$ cat config.mk
export PLATFORM = asap7
export DESIGN_NAME = secuenciador_motores
export DESIGN_NICKNAME = d
export VERILOG_FILES = /design/src/rtl/secuenciador_motores.sv
export SDC_FILE = /design/constraint.sdc
export NUM_CORES = 1
export LEC_CHECK = 0
export ABC_CLOCK_PERIOD_IN_PS = 755
export BUFFER_PORTS_ARGS = -buffer_cell BUFx2_ASAP7_75t_R
export CAP_MARGIN = 10
export CORE_MARGIN = 1.5
export CORE_UTILIZATION = 45
export CORNER = TC
export DETAILED_ROUTE_END_ITERATION = 12
export GPL_ROUTABILITY_DRIVEN = 0
export GPL_TIMING_DRIVEN = 1
export PLACE_DENSITY = 0.65
export SLEW_MARGIN = 20
export SYNTH_ARGS = -nofsm -noshare
export SYNTH_HDL_FRONTEND = slang
export SYNTH_SLANG_ARGS = --single-unit
$ cat constraint.sdc
# times in ps, capacitances in fF
create_clock -name clk -period 755 [get_ports clk]
set_input_delay 75.5 -clock clk [delete_from_list [all_inputs] [get_ports clk]]
set_output_delay 75.5 -clock clk [all_outputs]
set_load 5 [all_outputs]
$ cat src/rtl/secuenciador_motores.sv
// secuenciador_motores: drives the R, G and B dispensing motors one after the
// other for their latched tick counts, reporting per-colour completion flags.
// A tick is TICK_DIV clk cycles, produced by an internal prescaler.
// Optional build macro MOTOR_PAUSE_EN adds the `pausa` input, which freezes
// the running phase (motor off, counters held) until released.
//
// Control handshake: start and abort are single-cycle synchronous requests
// with no ready/acknowledge; start is honoured only in IDLE or DONE, abort in
// any state, and abort wins when both are high in the same cycle.
//
// Debug: `estado` mirrors the FSM state (IDLE=0, LOAD=1, RUN_R=2, RUN_G=3,
// RUN_B=4, DONE=5).
module secuenciador_motores #(
  parameter int CNT_W    = 5,
  parameter int TICK_DIV = 20000000
) (
  input  logic             clk,
  input  logic             reset,
  input  logic             start,
  input  logic             abort,
`ifdef MOTOR_PAUSE_EN
  input  logic             pausa,
`endif
  input  logic [CNT_W-1:0] ciclos_R,
  input  logic [CNT_W-1:0] ciclos_G,
  input  logic [CNT_W-1:0] ciclos_B,
  output logic [2:0]       Motores,
  output logic [2:0]       flags,
  output logic             busy,
  output logic             done,
  output logic [CNT_W-1:0] restantes,
  output logic [2:0]       estado
);

  localparam int             PW        = $clog2(TICK_DIV);
  localparam logic [PW-1:0]  TICK_LAST = PW'(TICK_DIV - 1);

  typedef enum logic [2:0] {
    IDLE  = 3'd0,
    LOAD  = 3'd1,
    RUN_R = 3'd2,
    RUN_G = 3'd3,
    RUN_B = 3'd4,
    DONE  = 3'd5
  } state_t;

  state_t           state;
  logic [PW-1:0]    presc;
  logic [CNT_W-1:0] snap_r, snap_g, snap_b;

  logic             hold;
  logic             go_r, go_g, go_b;
  state_t           nxt_state;
  logic [2:0]       nxt_flags;
  logic [2:0]       nxt_mot;
  logic [CNT_W-1:0] nxt_cnt;
  logic [2:0]       run_mot;

`ifdef MOTOR_PAUSE_EN
  assign hold = pausa;
`else
  assign hold = 1'b0;
`endif

  assign estado = state;

  // Next phase after the current one: first later colour with a nonzero
  // count; flags cover every colour before it (finished or skipped).
  always_comb begin
    go_r      = (state == LOAD) && (snap_r != '0);
    go_g      = ((state == LOAD) || (state == RUN_R)) && (snap_g != '0);
    go_b      = ((state == LOAD) || (state == RUN_R) || (state == RUN_G)) && (snap_b != '0);
    nxt_state = DONE;
    nxt_flags = 3'b111;
    nxt_mot   = 3'b000;
    nxt_cnt   = '0;
    if (go_r) begin
      nxt_state = RUN_R;
      nxt_flags = 3'b000;
      nxt_mot   = 3'b001;
      nxt_cnt   = snap_r;
    end else if (go_g) begin
      nxt_state = RUN_G;
      nxt_flags = 3'b001;
      nxt_mot   = 3'b010;
      nxt_cnt   = snap_g;
    end else if (go_b) begin
      nxt_state = RUN_B;
      nxt_flags = 3'b011;
      nxt_mot   = 3'b100;
      nxt_cnt   = snap_b;
    end
  end

  // Motor enable belonging to the phase currently running.
  always_comb begin
    run_mot = 3'b000;
    case (state)
      RUN_R:   run_mot = 3'b001;
      RUN_G:   run_mot = 3'b010;
      RUN_B:   run_mot = 3'b100;
      default: run_mot = 3'b000;
    endcase
  end

  // Sequencer FSM with registered outputs, prescaler and snapshot registers.
  always_ff @(posedge clk or negedge reset) begin
    if (!reset) begin
      state     <= IDLE;
      presc     <= '0;
      snap_r    <= '0;
      snap_g    <= '0;
      snap_b    <= '0;
      Motores   <= 3'b000;
      flags     <= 3'b000;
      busy      <= 1'b0;
      done      <= 1'b0;
      restantes <= '0;
    end else if (abort) begin
      state     <= IDLE;
      presc     <= '0;
      Motores   <= 3'b000;
      flags     <= 3'b000;
      busy      <= 1'b0;
      done      <= 1'b0;
      restantes <= '0;
    end else begin
      case (state)
        IDLE, DONE: begin
          done <= 1'b0;
          if (start) begin
            state  <= LOAD;
            snap_r <= ciclos_R;
            snap_g <= ciclos_G;
            snap_b <= ciclos_B;
            flags  <= 3'b000;
            presc  <= '0;
            busy   <= 1'b1;
          end
        end
        LOAD: begin
          state     <= nxt_state;
          flags     <= nxt_flags;
          Motores   <= nxt_mot;
          restantes <= nxt_cnt;
          presc     <= '0;
          if (nxt_state == DONE) begin
            busy <= 1'b0;
            done <= 1'b1;
          end
        end
        RUN_R, RUN_G, RUN_B: begin
          if (hold) begin
            Motores <= 3'b000;
          end else if (presc == TICK_LAST) begin
            presc <= '0;
            if (restantes == CNT_W'(1)) begin
              // Gapless handoff: old enable drops and new one rises together.
              state     <= nxt_state;
              flags     <= nxt_flags;
              Motores   <= nxt_mot;
              restantes <= nxt_cnt;
              if (nxt_state == DONE) begin
                busy <= 1'b0;
                done <= 1'b1;
              end
            end else begin
              restantes <= restantes - CNT_W'(1);
              Motores   <= run_mot;
            end
          end else begin
            presc   <= presc + PW'(1);
            Motores <= run_mot;
          end
        end
        default: state <= IDLE;
      endcase
    end
  end

endmodule
==> results of run 1 <==
## final timing paths
kind | depth (start not counted) | slack, ps | from | to
min in group clk | 2 | 25 | ciclos_G[0] | snap_g[0]
max in group asynchronous | 2 | 685 | reset | snap_r[0]
setup / recovery | 5 | 360 | estado[0] | presc[16]
hold / removal | 1 | 5 | reset | presc[13]
setup reg to reg | 5 | 360 | estado[0] | presc[16]
hold reg to reg | 1 | 63 | presc[0] | presc[0]
## metal layers
layer / GRT usage (%) / up-vias / part of all wire (%)
M2: 15.85 / 1993 / 42
M3: 12.12 / 194 / 47
M6: 0 / 0 / 0
M5: 1.617 / 0 / 2.1
M7: 0 / - / 0
M4: 2.252 / 18 / 9.4
M1: - / 1313 / -
## layout by cell type (no fill, tap or decap), types with 14 or more instances in the layout
cell and instances:
TIEHIx1 56, AO21x1 15, OA21x2 22, OR4x1 14, NAND2x1 30, DFFASRHQNx1 56
AND2x2 23, INVx1 26, BUFx2 39, OR3x1 20
## kinds of logic after synthesis
logic type | Yosys count
simple gates | 145
flops | 56
xor+xnor | 20
buf+inv | 43
compound gates | 75
other cells | 1
## power by group through the flow
stage	registers (W)	clock network (W)	logic, W
3_3_place_gp	0.000131	0	0.000218
6_report	0.000128	0.0000494	0.000220
3_5_place_dp	0.000131	0	0.000219
2_1_floorplan	0.000120	0	0.000202
5_1_grt	0.000130	0.0000524	0.000230
4_1_cts	0.000128	0.0000503	0.000219
## stage by stage
stage,power (W),hold slack (ps),std cells,util [%]
floorplan,0.0003229,54.34,395,-
detailed placement,0.0003496,65.53,490,51.37
global placement,0.0003488,63.88,490,51.37
global route,0.0004125,2.223,500,52.85
CTS,0.0003977,24.91,498,52.25
finish,0.0003976,5.197,500,52.85
## sequential cells by signal, indices dropped and copies added, names as in the netlist
register / flops
estado: 3
busy: 1
snap_g: 5
snap_b: 5
Motores: 3
flags: 3
snap_r: 5
done: 1
restantes: 5
presc: 25
## cell usage after synthesis, types with 7 or more instances
| library cell | instances |
|---|---|
| AND4x1 | 9 |
| OR2x2 | 7 |
| AND2x2 | 23 |
| INVx1 | 26 |
| AND3x1 | 13 |
| OAI21x1 | 11 |
| XOR2x2 | 9 |
| XNOR2x2 | 8 |
| OR3x1 | 20 |
| OR5x1 | 7 |
| NAND2x1 | 30 |
| BUFx2 | 7 |
| DFFASRHQNx1 | 56 |
| OR4x1 | 14 |
| AO21x1 | 15 |
| OA21x2 | 22 |
| NOR2x1 | 10 |
## final cells by class
type | count | area share [%]
Inverter | 28 | 2.259
Tap cell | 76 | 3.901
Tie cell | 56 | 4.312
Clock buffer | 8 | 1.668
Timing Repair Buffer | 36 | 5.493
Multi-Input combinational cell | 240 | 44.99
Sequential cell | 56 | 37.37
==> out/results.ini, run 1 <==
[run_status]
outcome=complete, no violations

[worst_setup_path]
critPathMaxStageDelay_ps=122
required_ps=797
cp_max_fo=21
cp.buffers_inverters=0
crit_path_top_delay_cell=DFFASRHQNx1
end_kind=flop
worstPathCellList=AND2x2, NAND2x1, AO21x1, OAI21x1, AND3x1
critPathTopFamily=compound AO/OA/AOI/OAI gates
setup.worst_path.class=flop to flop
arrival_ps=436
startpoint_type=flop

[layout]
ff_latch_area_um2=21.23
syn_to_final_growth_pct=14.22
multi_input_area_um2=25.56
nNetsFinal=442
final_area_um2=56.80
drive_gt1_share_pct=29.95
antenna_cells=0
fill_cells=567

[routing]
dr.pass1.iters=3
wirelength_um=954
antenna_left=0
drt-m2-wl_um=399
wl_per_cell_um=1.908
viasPerCell=7.036
vias=3518
dr_wl_m3_um=444
m4_wirelength_um=90
route.detailed.drc=0
drtIter0Drc=108

[pwr]
pwr-share-clk_pct=12.4
p_switching_w=0.0001734
cellLeakagePower_nw=38.44
power.share.combinational_pct=55.3
swShare_pct=43.61
ir_drop_v=0.003201
p_seq_share_pct=32.3
intPower_w=0.0002242
p_per_area_mw_per_mm2=7000

[timing]
setup_viol=0
slew_violations=0
fin_skew_ps=8.568
post-route-period-util_pct=52.26
hold_viol_final=0
rsz0062_at_grt=no
period_minus_slack_ps=394.5
fin_ws_ps=360.5
worst_pin_slew_ps=145.7
fin_setup_tns_ps=0
timing.slew.headroom_pct=54.47
max_freq_ghz=2.535

[synthesis]
yosysTopAreaCell=DFFASRHQNx1
netlist.area_leader.share_pct=42.69
syn_inst=340
synth_warnings=1
synth_fa_ha_area_share_pct=0
async_flop_share_pct=100.0
post_synth_and_or_nand_nor_area_fraction_pct=28.11
ys_ff_latch=56
synth_ff_type=DFFASRHQNx1
synthTopCellsByArea=DFFASRHQNx1 (43%), NAND2x1 (5.3%), OA21x2 (4.5%)
synth_cell_types=41
synth_compound_area_share_pct=16.74
avgSynthCellArea_um2=0.1463
synth_xor_area_share_pct=6.538
synth_comb_area_leader=simple AND/OR/NAND/NOR gates
synthesis.area_um2=49.73
yosysSeqAreaShare_pct=42.69

[placement]
place_area_um2=55.21
place_ws_ps=370.3
portBuffers=34
dp_hpwl_um=709.4

[clock_network]
cts_setup_buffers=0
root_buffer=BUFx2
path_clk_slew_ps=52
worstSkewPairLatency_ps=62
cts_buffers=5
cts_tree=done
cts_sinks=56
htreeDepth=2
ctsHoldBuffers=0
post_cts_resized=0
cts_buffer_depth=2

[floorplanning]
die_y_um=13.51
initial_core_util_pct=46.27
rows=38
core_area_um2=107.5
die-area_um2=182.6
ios=35
die_w_um=13.51

[grt]
grt_util_all_layers_pct=6.478
grt_pass1_vias=3167
overflow=0
grt_max_degree=57
grt_pass1_wl_um=1561

[job]
maxCapViolCount=0

[min_path]
hp-class=input pin to async pin

Power figures use the tool's default switching activity.
==> inputs of run 2 (changes only) <==
--- a/config.mk
+++ b/config.mk
@@ -5,7 +5,8 @@
 export SDC_FILE = /design/constraint.sdc
 export NUM_CORES = 1
 export LEC_CHECK = 0
-export ABC_CLOCK_PERIOD_IN_PS = 755
+export ABC_AREA = 1
+export ABC_CLOCK_PERIOD_IN_PS = 361
 export BUFFER_PORTS_ARGS = -buffer_cell BUFx2_ASAP7_75t_R
 export CAP_MARGIN = 10
 export CORE_MARGIN = 1.5
@@ -14,7 +15,7 @@
 export DETAILED_ROUTE_END_ITERATION = 12
 export GPL_ROUTABILITY_DRIVEN = 0
 export GPL_TIMING_DRIVEN = 1
-export PLACE_DENSITY = 0.65
+export PLACE_DENSITY = 0.67
 export SLEW_MARGIN = 20
 export SYNTH_ARGS = -nofsm -noshare
 export SYNTH_HDL_FRONTEND = slang
==> constraint.sdc (replaced) <==
# times in ps, capacitances in fF
create_clock -name clk -period 361 [get_ports clk]
set_input_delay 36.1 -clock clk [delete_from_list [all_inputs] [get_ports clk]]
set_output_delay 36.1 -clock clk [all_outputs]
set_load 5 [all_outputs]
==> out/results.ini, run 2 <==
[run_status]
outcome=complete, no violations

[worst_setup_path]
cp_max_fo=9  ; -57%
crit_end=estado[2]
reg2reg_setup_slack_ps=24  ; -336 ps
rr_endpoint=estado[2]
crit_start=presc[0]
setup.worst_path.class=flop to flop
arrival_ps=383  ; -54 ps
startpoint_type=flop
required_ps=407  ; -390 ps
reg2reg_from=presc[0]
end_kind=flop
ff2ff_path_depth=9  ; +4

[routing]
top_layer_used=M5
wl_per_cell_um=1.894  ; -0.73%
dr_wl_m3_um=621  ; +40%
wirelength_um=1269  ; +33%
antenna_left=0  ; unchanged
m4_wirelength_um=111  ; +23%
vias=4363  ; +24%
route.detailed.drc=0  ; unchanged
dr.pass1.iters=4  ; +1
drt-m2-wl_um=510  ; +28%
drtIter0Drc=98  ; -9.3%
viasPerCell=6.512  ; -7.4%

[floorplanning]
die-area_um2=217.5  ; +19%
initial_core_util_pct=45.66  ; -0.60 points
die_y_um=14.75  ; +9.2%
ios=35  ; unchanged
core_area_um2=136.0  ; +27%
rows=43  ; +13%
die_w_um=14.75  ; +9.2%

[layout]
regMostFlops=presc
antenna_cells=0  ; unchanged
most-common-layout-cells=NAND2x1 (67), NOR2x1 (57), DFFASRHQNx1 (56), TIEHIx1 (56), INVx1 (50)
drive_gt1_share_pct=26.54  ; -3.4 points
multi_input_area_um2=36.60  ; +43%
ff_latch_area_um2=21.23  ; unchanged
layout_commonest_cell=NAND2x1
syn_to_final_growth_pct=15.65
nNetsFinal=603  ; +36%
fill_cells=754  ; +33%
final_area_um2=71.85  ; +26%
largest_reg_flops=25  ; unchanged

[placement]
place_area_um2=69.26  ; +25%
dp_hpwl_um=990.4  ; +40%
portBuffers=34  ; unchanged

[timing]
hold_viol_final=0  ; unchanged
period_minus_slack_ps=336.6  ; -57.94 ps
slew_violations=0  ; unchanged
fin_skew_ps=5.033  ; -3.535 ps
setup_viol=0  ; unchanged
max_freq_ghz=2.971  ; +17%
timing.slew.headroom_pct=64.57  ; +10 points
post-route-period-util_pct=93.24  ; +41 points
rsz0062_at_grt=no
worst_pin_slew_ps=113.4  ; -32.31 ps
fin_setup_tns_ps=0  ; unchanged

[synthesis]
synth_ff_type=DFFASRHQNx1
synth_fa_ha_area_share_pct=0  ; unchanged
synth_cell_types=35  ; -15%
ys_top_cells_by_count=NAND2x1 (67), NOR2x1 (57), DFFASRHQNx1 (56)
yosysTopAreaCell=DFFASRHQNx1
synth_compound_area_share_pct=18.87  ; +2.1 points
synth_warnings=1  ; unchanged
avgSynthCellArea_um2=0.1316  ; -10%
post_synth_and_or_nand_nor_area_fraction_pct=37.20  ; +9.1 points
synthTopCellsByArea=DFFASRHQNx1 (34%), NAND2x1 (9.4%), NOR2x1 (8.0%)
ys_ff_latch=56  ; unchanged
synth_most_common_cell=NAND2x1
async_flop_share_pct=100.0  ; unchanged
synth_xor_area_share_pct=2.840  ; -3.7 points
synth_comb_area_leader=simple AND/OR/NAND/NOR gates
netlist.area_leader.share_pct=34.17  ; -8.5 points
synthesis.area_um2=62.13  ; +25%
syn_inst=472  ; +39%
yosysSeqAreaShare_pct=34.17  ; -8.5 points

[pwr]
ir_drop_v=0.006331  ; +98%
cellLeakagePower_nw=49.73  ; +29%
p_per_area_mw_per_mm2=13060  ; +87%

[grt]
grt_max_degree=57  ; unchanged
grt_pass1_wl_um=2082  ; +33%
grt_util_all_layers_pct=7.460  ; +0.98 points
grt_pass1_vias=4158  ; +31%
overflow=0  ; unchanged

[clock_network]
post_cts_resized=0  ; unchanged
cts_buffers=5  ; unchanged
cts_buffer_depth=2  ; unchanged
htreeDepth=2  ; unchanged
path_clk_slew_ps=30  ; -22 ps
worstSkewPairLatency_ps=62  ; about the same
cts_sinks=56  ; unchanged
root_buffer=BUFx4
cts_tree=done

[job]
maxCapViolCount=0  ; unchanged

[min_path]
hp-class=input pin to flop

-- run 2: how the worst min path moves through the flow --
stage           startpoint    endpoint  slack (ps)  cells past startpoint
6_report       ciclos_B[0]   snap_b[0]           3                      3
3_3_place_gp          busy        busy          57                      1
5_1_grt        ciclos_B[0]   snap_b[0]         0.7                      3
4_1_cts        ciclos_G[0]   snap_g[0]           1                      3
3_5_place_dp          busy        busy          58                      1
2_1_floorplan        reset  Motores[0]          15                      0
-- run 2: repair_timing --
action	in CTS	in global routing
hold endpoints to repair	10	13
hold buffers	10	5
setup buffers	0	0
-- run 2: cell type report --
class                      instances  area share [%]
tie                               56           3.409
multi-input combinational        342           50.93
inverter                          59           3.977
clock buffer                       7           1.197
timing repair buffer              64           7.447
sequential                        56           29.55
tap                               86           3.490
-- run 2: power by group --
group | switching [W] | internal (W) | total, W
clock network | 0.0000567 | 0.0000438 | 0.000101
logic | 0.000363 | 0.000214 | 0.000578
registers | 0.0000536 | 0.000207 | 0.000261
-- run 2: cell families (layout without fill, tap and decap cells) --
group | Yosys count | count (layout)
flops | 56 | 56
buf+inv | 73 | 130
simple gates | 227 | 227
compound gates | 104 | 104
xor+xnor | 11 | 11
other cells | 1 | 56
-- run 2: per-stage QoR --
| stage | util [%] | cells | hold WS (ps) | total power, W | setup slack, ps |
|---|---|---|---|---|---|
| after floorplan | - | 527 | 14.94 | 0.0007542 | 38.92 |
| after global placement | 50.91 | 646 | 56.96 | 0.0008364 | 33.44 |
| after detailed placement | 50.91 | 646 | 57.90 | 0.0008404 | 29.06 |
| after CTS | 52.07 | 663 | 1.452 | 0.0009420 | 26.05 |
| after global routing | 52.81 | 670 | 0.6519 | 0.0009816 | 12.75 |
| final | 52.81 | 670 | 3.101 | 0.0009387 | 24.40 |
-- run 2: critical path, stage by stage (launching register included) --
cell         delay, ps
DFFASRHQNx1         82
NOR2x2              30
NAND2x2             26
NOR2x2              33
NAND2x2             25
OAI21x1             20
AOI21x1             33
BUFx3               38
NOR3x1              17
NOR2x1              14
-- run 2: metal layers --
| metal | vias up | track usage (%) |
|---|---|---|
| M1 | 1695 | - |
| M2 | 2440 | 17.44 |
| M3 | 206 | 14.91 |
| M4 | 22 | 2.473 |
| M5 | 0 | 1.438 |
| M6 | 0 | 0 |
| M7 | - | 0 |
==> inputs of run 3 (changes only) <==
--- a/config.mk
+++ b/config.mk
@@ -10,12 +10,12 @@
 export BUFFER_PORTS_ARGS = -buffer_cell BUFx2_ASAP7_75t_R
 export CAP_MARGIN = 10
 export CORE_MARGIN = 1.5
-export CORE_UTILIZATION = 45
+export CORE_UTILIZATION = 50
 export CORNER = TC
 export DETAILED_ROUTE_END_ITERATION = 12
 export GPL_ROUTABILITY_DRIVEN = 0
 export GPL_TIMING_DRIVEN = 1
-export PLACE_DENSITY = 0.67
+export PLACE_DENSITY = 0.76
 export SLEW_MARGIN = 20
 export SYNTH_ARGS = -nofsm -noshare
 export SYNTH_HDL_FRONTEND = slang
==> out/results.ini, run 3 (synthesis gave the netlist of run 2 again) <==
[grt]
grt_util_all_layers_pct=7.927  ; +0.47 points
grt_pass1_vias=4250  ; +2.2%
grt_pass1_wl_um=2044  ; -1.8%
grt_max_degree=57  ; unchanged
overflow=0  ; unchanged

[routing]
wl_per_cell_um=1.842  ; -2.7%
dr_wl_m3_um=598  ; -3.7%
dr.pass1.iters=3  ; -1
vias=4421  ; +1.3%
viasPerCell=6.579  ; +1.0%
antenna_left=0  ; unchanged
m4_wirelength_um=131  ; +18%
drt-m2-wl_um=480  ; -5.9%
route.detailed.drc=0  ; unchanged
drtIter0Drc=108  ; +10%
wirelength_um=1238  ; -2.4%

[worst_setup_path]
cpMostUsedCell=NAND2x2
worstPathCellList=NAND2x2, NAND2x2, INVx2, NOR2x2, NAND2x2, OA21x2
startpoint_type=flop
worstSetupPathDepth=6  ; -3
critPathMaxStageDelay_ps=97  ; +15 ps
cp.buffers_inverters=1  ; unchanged
required_ps=407  ; about the same
setup.worst_path.class=flop to flop
crit_path_top_delay_cell=DFFASRHQNx1
cp_max_fo=26  ; +17
arrival_ps=383  ; about the same
critPathTopFamily=simple AND/OR/NAND/NOR gates
end_kind=flop
ff2ff_path_depth=6  ; -3

[layout]
drive_gt1_share_pct=27.53  ; +0.99 points
nNetsFinal=610  ; +1.2%
largest_reg_flops=25  ; unchanged
most-common-layout-cells=NAND2x1 (67), NOR2x1 (57), DFFASRHQNx1 (56), TIEHIx1 (56)
ff_latch_area_um2=21.23  ; unchanged
final_area_um2=72.36  ; +0.71%
syn_to_final_growth_pct=16.48
multi_input_area_um2=36.60  ; unchanged
utilization_pct=60.23  ; +7.4 points
layout_commonest_cell=NAND2x1
regMostFlops=presc
fill_cells=657  ; -13%
antenna_cells=0  ; unchanged

[clock_network]
cts_buffers=5  ; unchanged
worstSkewPairLatency_ps=63  ; about the same
htreeDepth=2  ; unchanged
post_cts_resized=0  ; unchanged
root_buffer=BUFx4
cts_tree=done
cts_setup_buffers=0  ; unchanged
cts_sinks=56  ; unchanged
cts_buffer_depth=2  ; unchanged
path_clk_slew_ps=31  ; about the same

[pwr]
cellLeakagePower_nw=51.20  ; +2.9%
p_per_area_mw_per_mm2=13130  ; +0.47%
ir_drop_v=0.009223  ; +46%
power_w=0.0009498  ; +1.2%

[timing]
max_freq_ghz=2.968  ; -0.10%
setup_viol=0  ; unchanged
timing.slew.headroom_pct=64.71  ; +0.14 points
period_minus_slack_ps=336.9  ; +0.3412 ps
worst_pin_slew_ps=112.9  ; -0.4463 ps
slew_violations=0  ; unchanged
hold_viol_final=0  ; unchanged
fin_skew_ps=4.751  ; -0.2823 ps
post-route-period-util_pct=93.34  ; +0.095 points
fin_setup_tns_ps=0  ; unchanged
rsz0062_at_grt=no

[floorplanning]
die-area_um2=200.1  ; -8.0%
die_w_um=14.15  ; -4.1%
die_y_um=14.15  ; -4.1%
initial_core_util_pct=51.71  ; +6.0 points
rows=40  ; -7.0%
core_area_um2=120.1  ; -12%
ios=35  ; unchanged

[min_path]
hp-class=input pin to flop
whs_path_depth=2  ; -1

[placement]
place_area_um2=69.60  ; +0.51%
dp_hpwl_um=961.5  ; -2.9%
portBuffers=34  ; unchanged

[job]
maxCapViolCount=0  ; unchanged

[run_status]
outcome=complete, no violations

## run 3: cell type report
| class | count | share of cell area, % |
|---|---|---|
| Timing Repair Buffer | 71 | 8.140 |
| Sequential cell | 56 | 29.34 |
| Clock inverter | 1 | 0.1612 |
| Clock buffer | 7 | 1.229 |
| Multi-Input combinational cell | 342 | 50.57 |
| Tap cell | 80 | 3.224 |
| Tie cell | 56 | 3.385 |
| Inverter | 59 | 3.949 |
## run 3: power by group
group	total (W)	internal (W)	switching (W)
Sequential	0.000259	0.000207	0.0000522
Clock	0.000110	0.0000482	0.0000623
Combinational	0.000580	0.000216	0.000365
Total	0.000950	0.000471	0.000479
## run 3: metrics by stage
stage | cells | worst slack [ps] | hold slack [ps]
3_3_place_gp | 646 | 36.20 | 58.38
3_5_place_dp | 646 | 28.59 | 56.94
2_1_floorplan | 527 | 38.92 | 14.94
5_1_grt | 672 | 14.02 | 0.2855
4_1_cts | 666 | 27.69 | 0.7804
6_report | 672 | 24.06 | 2.979
## run 3: worst reg2reg max path, stage by stage (launching register included)
cell,delay (ps)
DFFASRHQNx1,97
NAND2x2,37
NAND2x2,25
INVx2,28
NOR2x2,29
NAND2x2,64
OA21x2,43
## run 3: timing repair
| action | CTS | global route |
|---|---|---|
| setup endpoints to repair | 0 | 0 |
| endpoints found under the hold margin | 12 | 13 |
| hold buffers | 12 | 4 |
## run 3: path summary, 6_finish.rpt
kind                            from         to  slack, ps
max reg2reg                estado[0]  snap_b[2]         24
min reg2reg                     busy       busy         57
min                            abort  presc[19]          3
max in group asynchronous      reset   presc[7]        320
max                        estado[0]  snap_b[2]         24
min in group asynchronous      reset  presc[20]          4
## run 3: routing by layer
metal / global-route usage, % / part of all wire [%] / vias to the layer above
M1: - / - / 1710
M2: 19.05 / 39 / 2439
M3: 15.73 / 48 / 249
M4: 2.324 / 11 / 23
M5: 1.617 / 2.3 / 0
M6: 0 / 0 / 0
M7: 0 / 0 / -
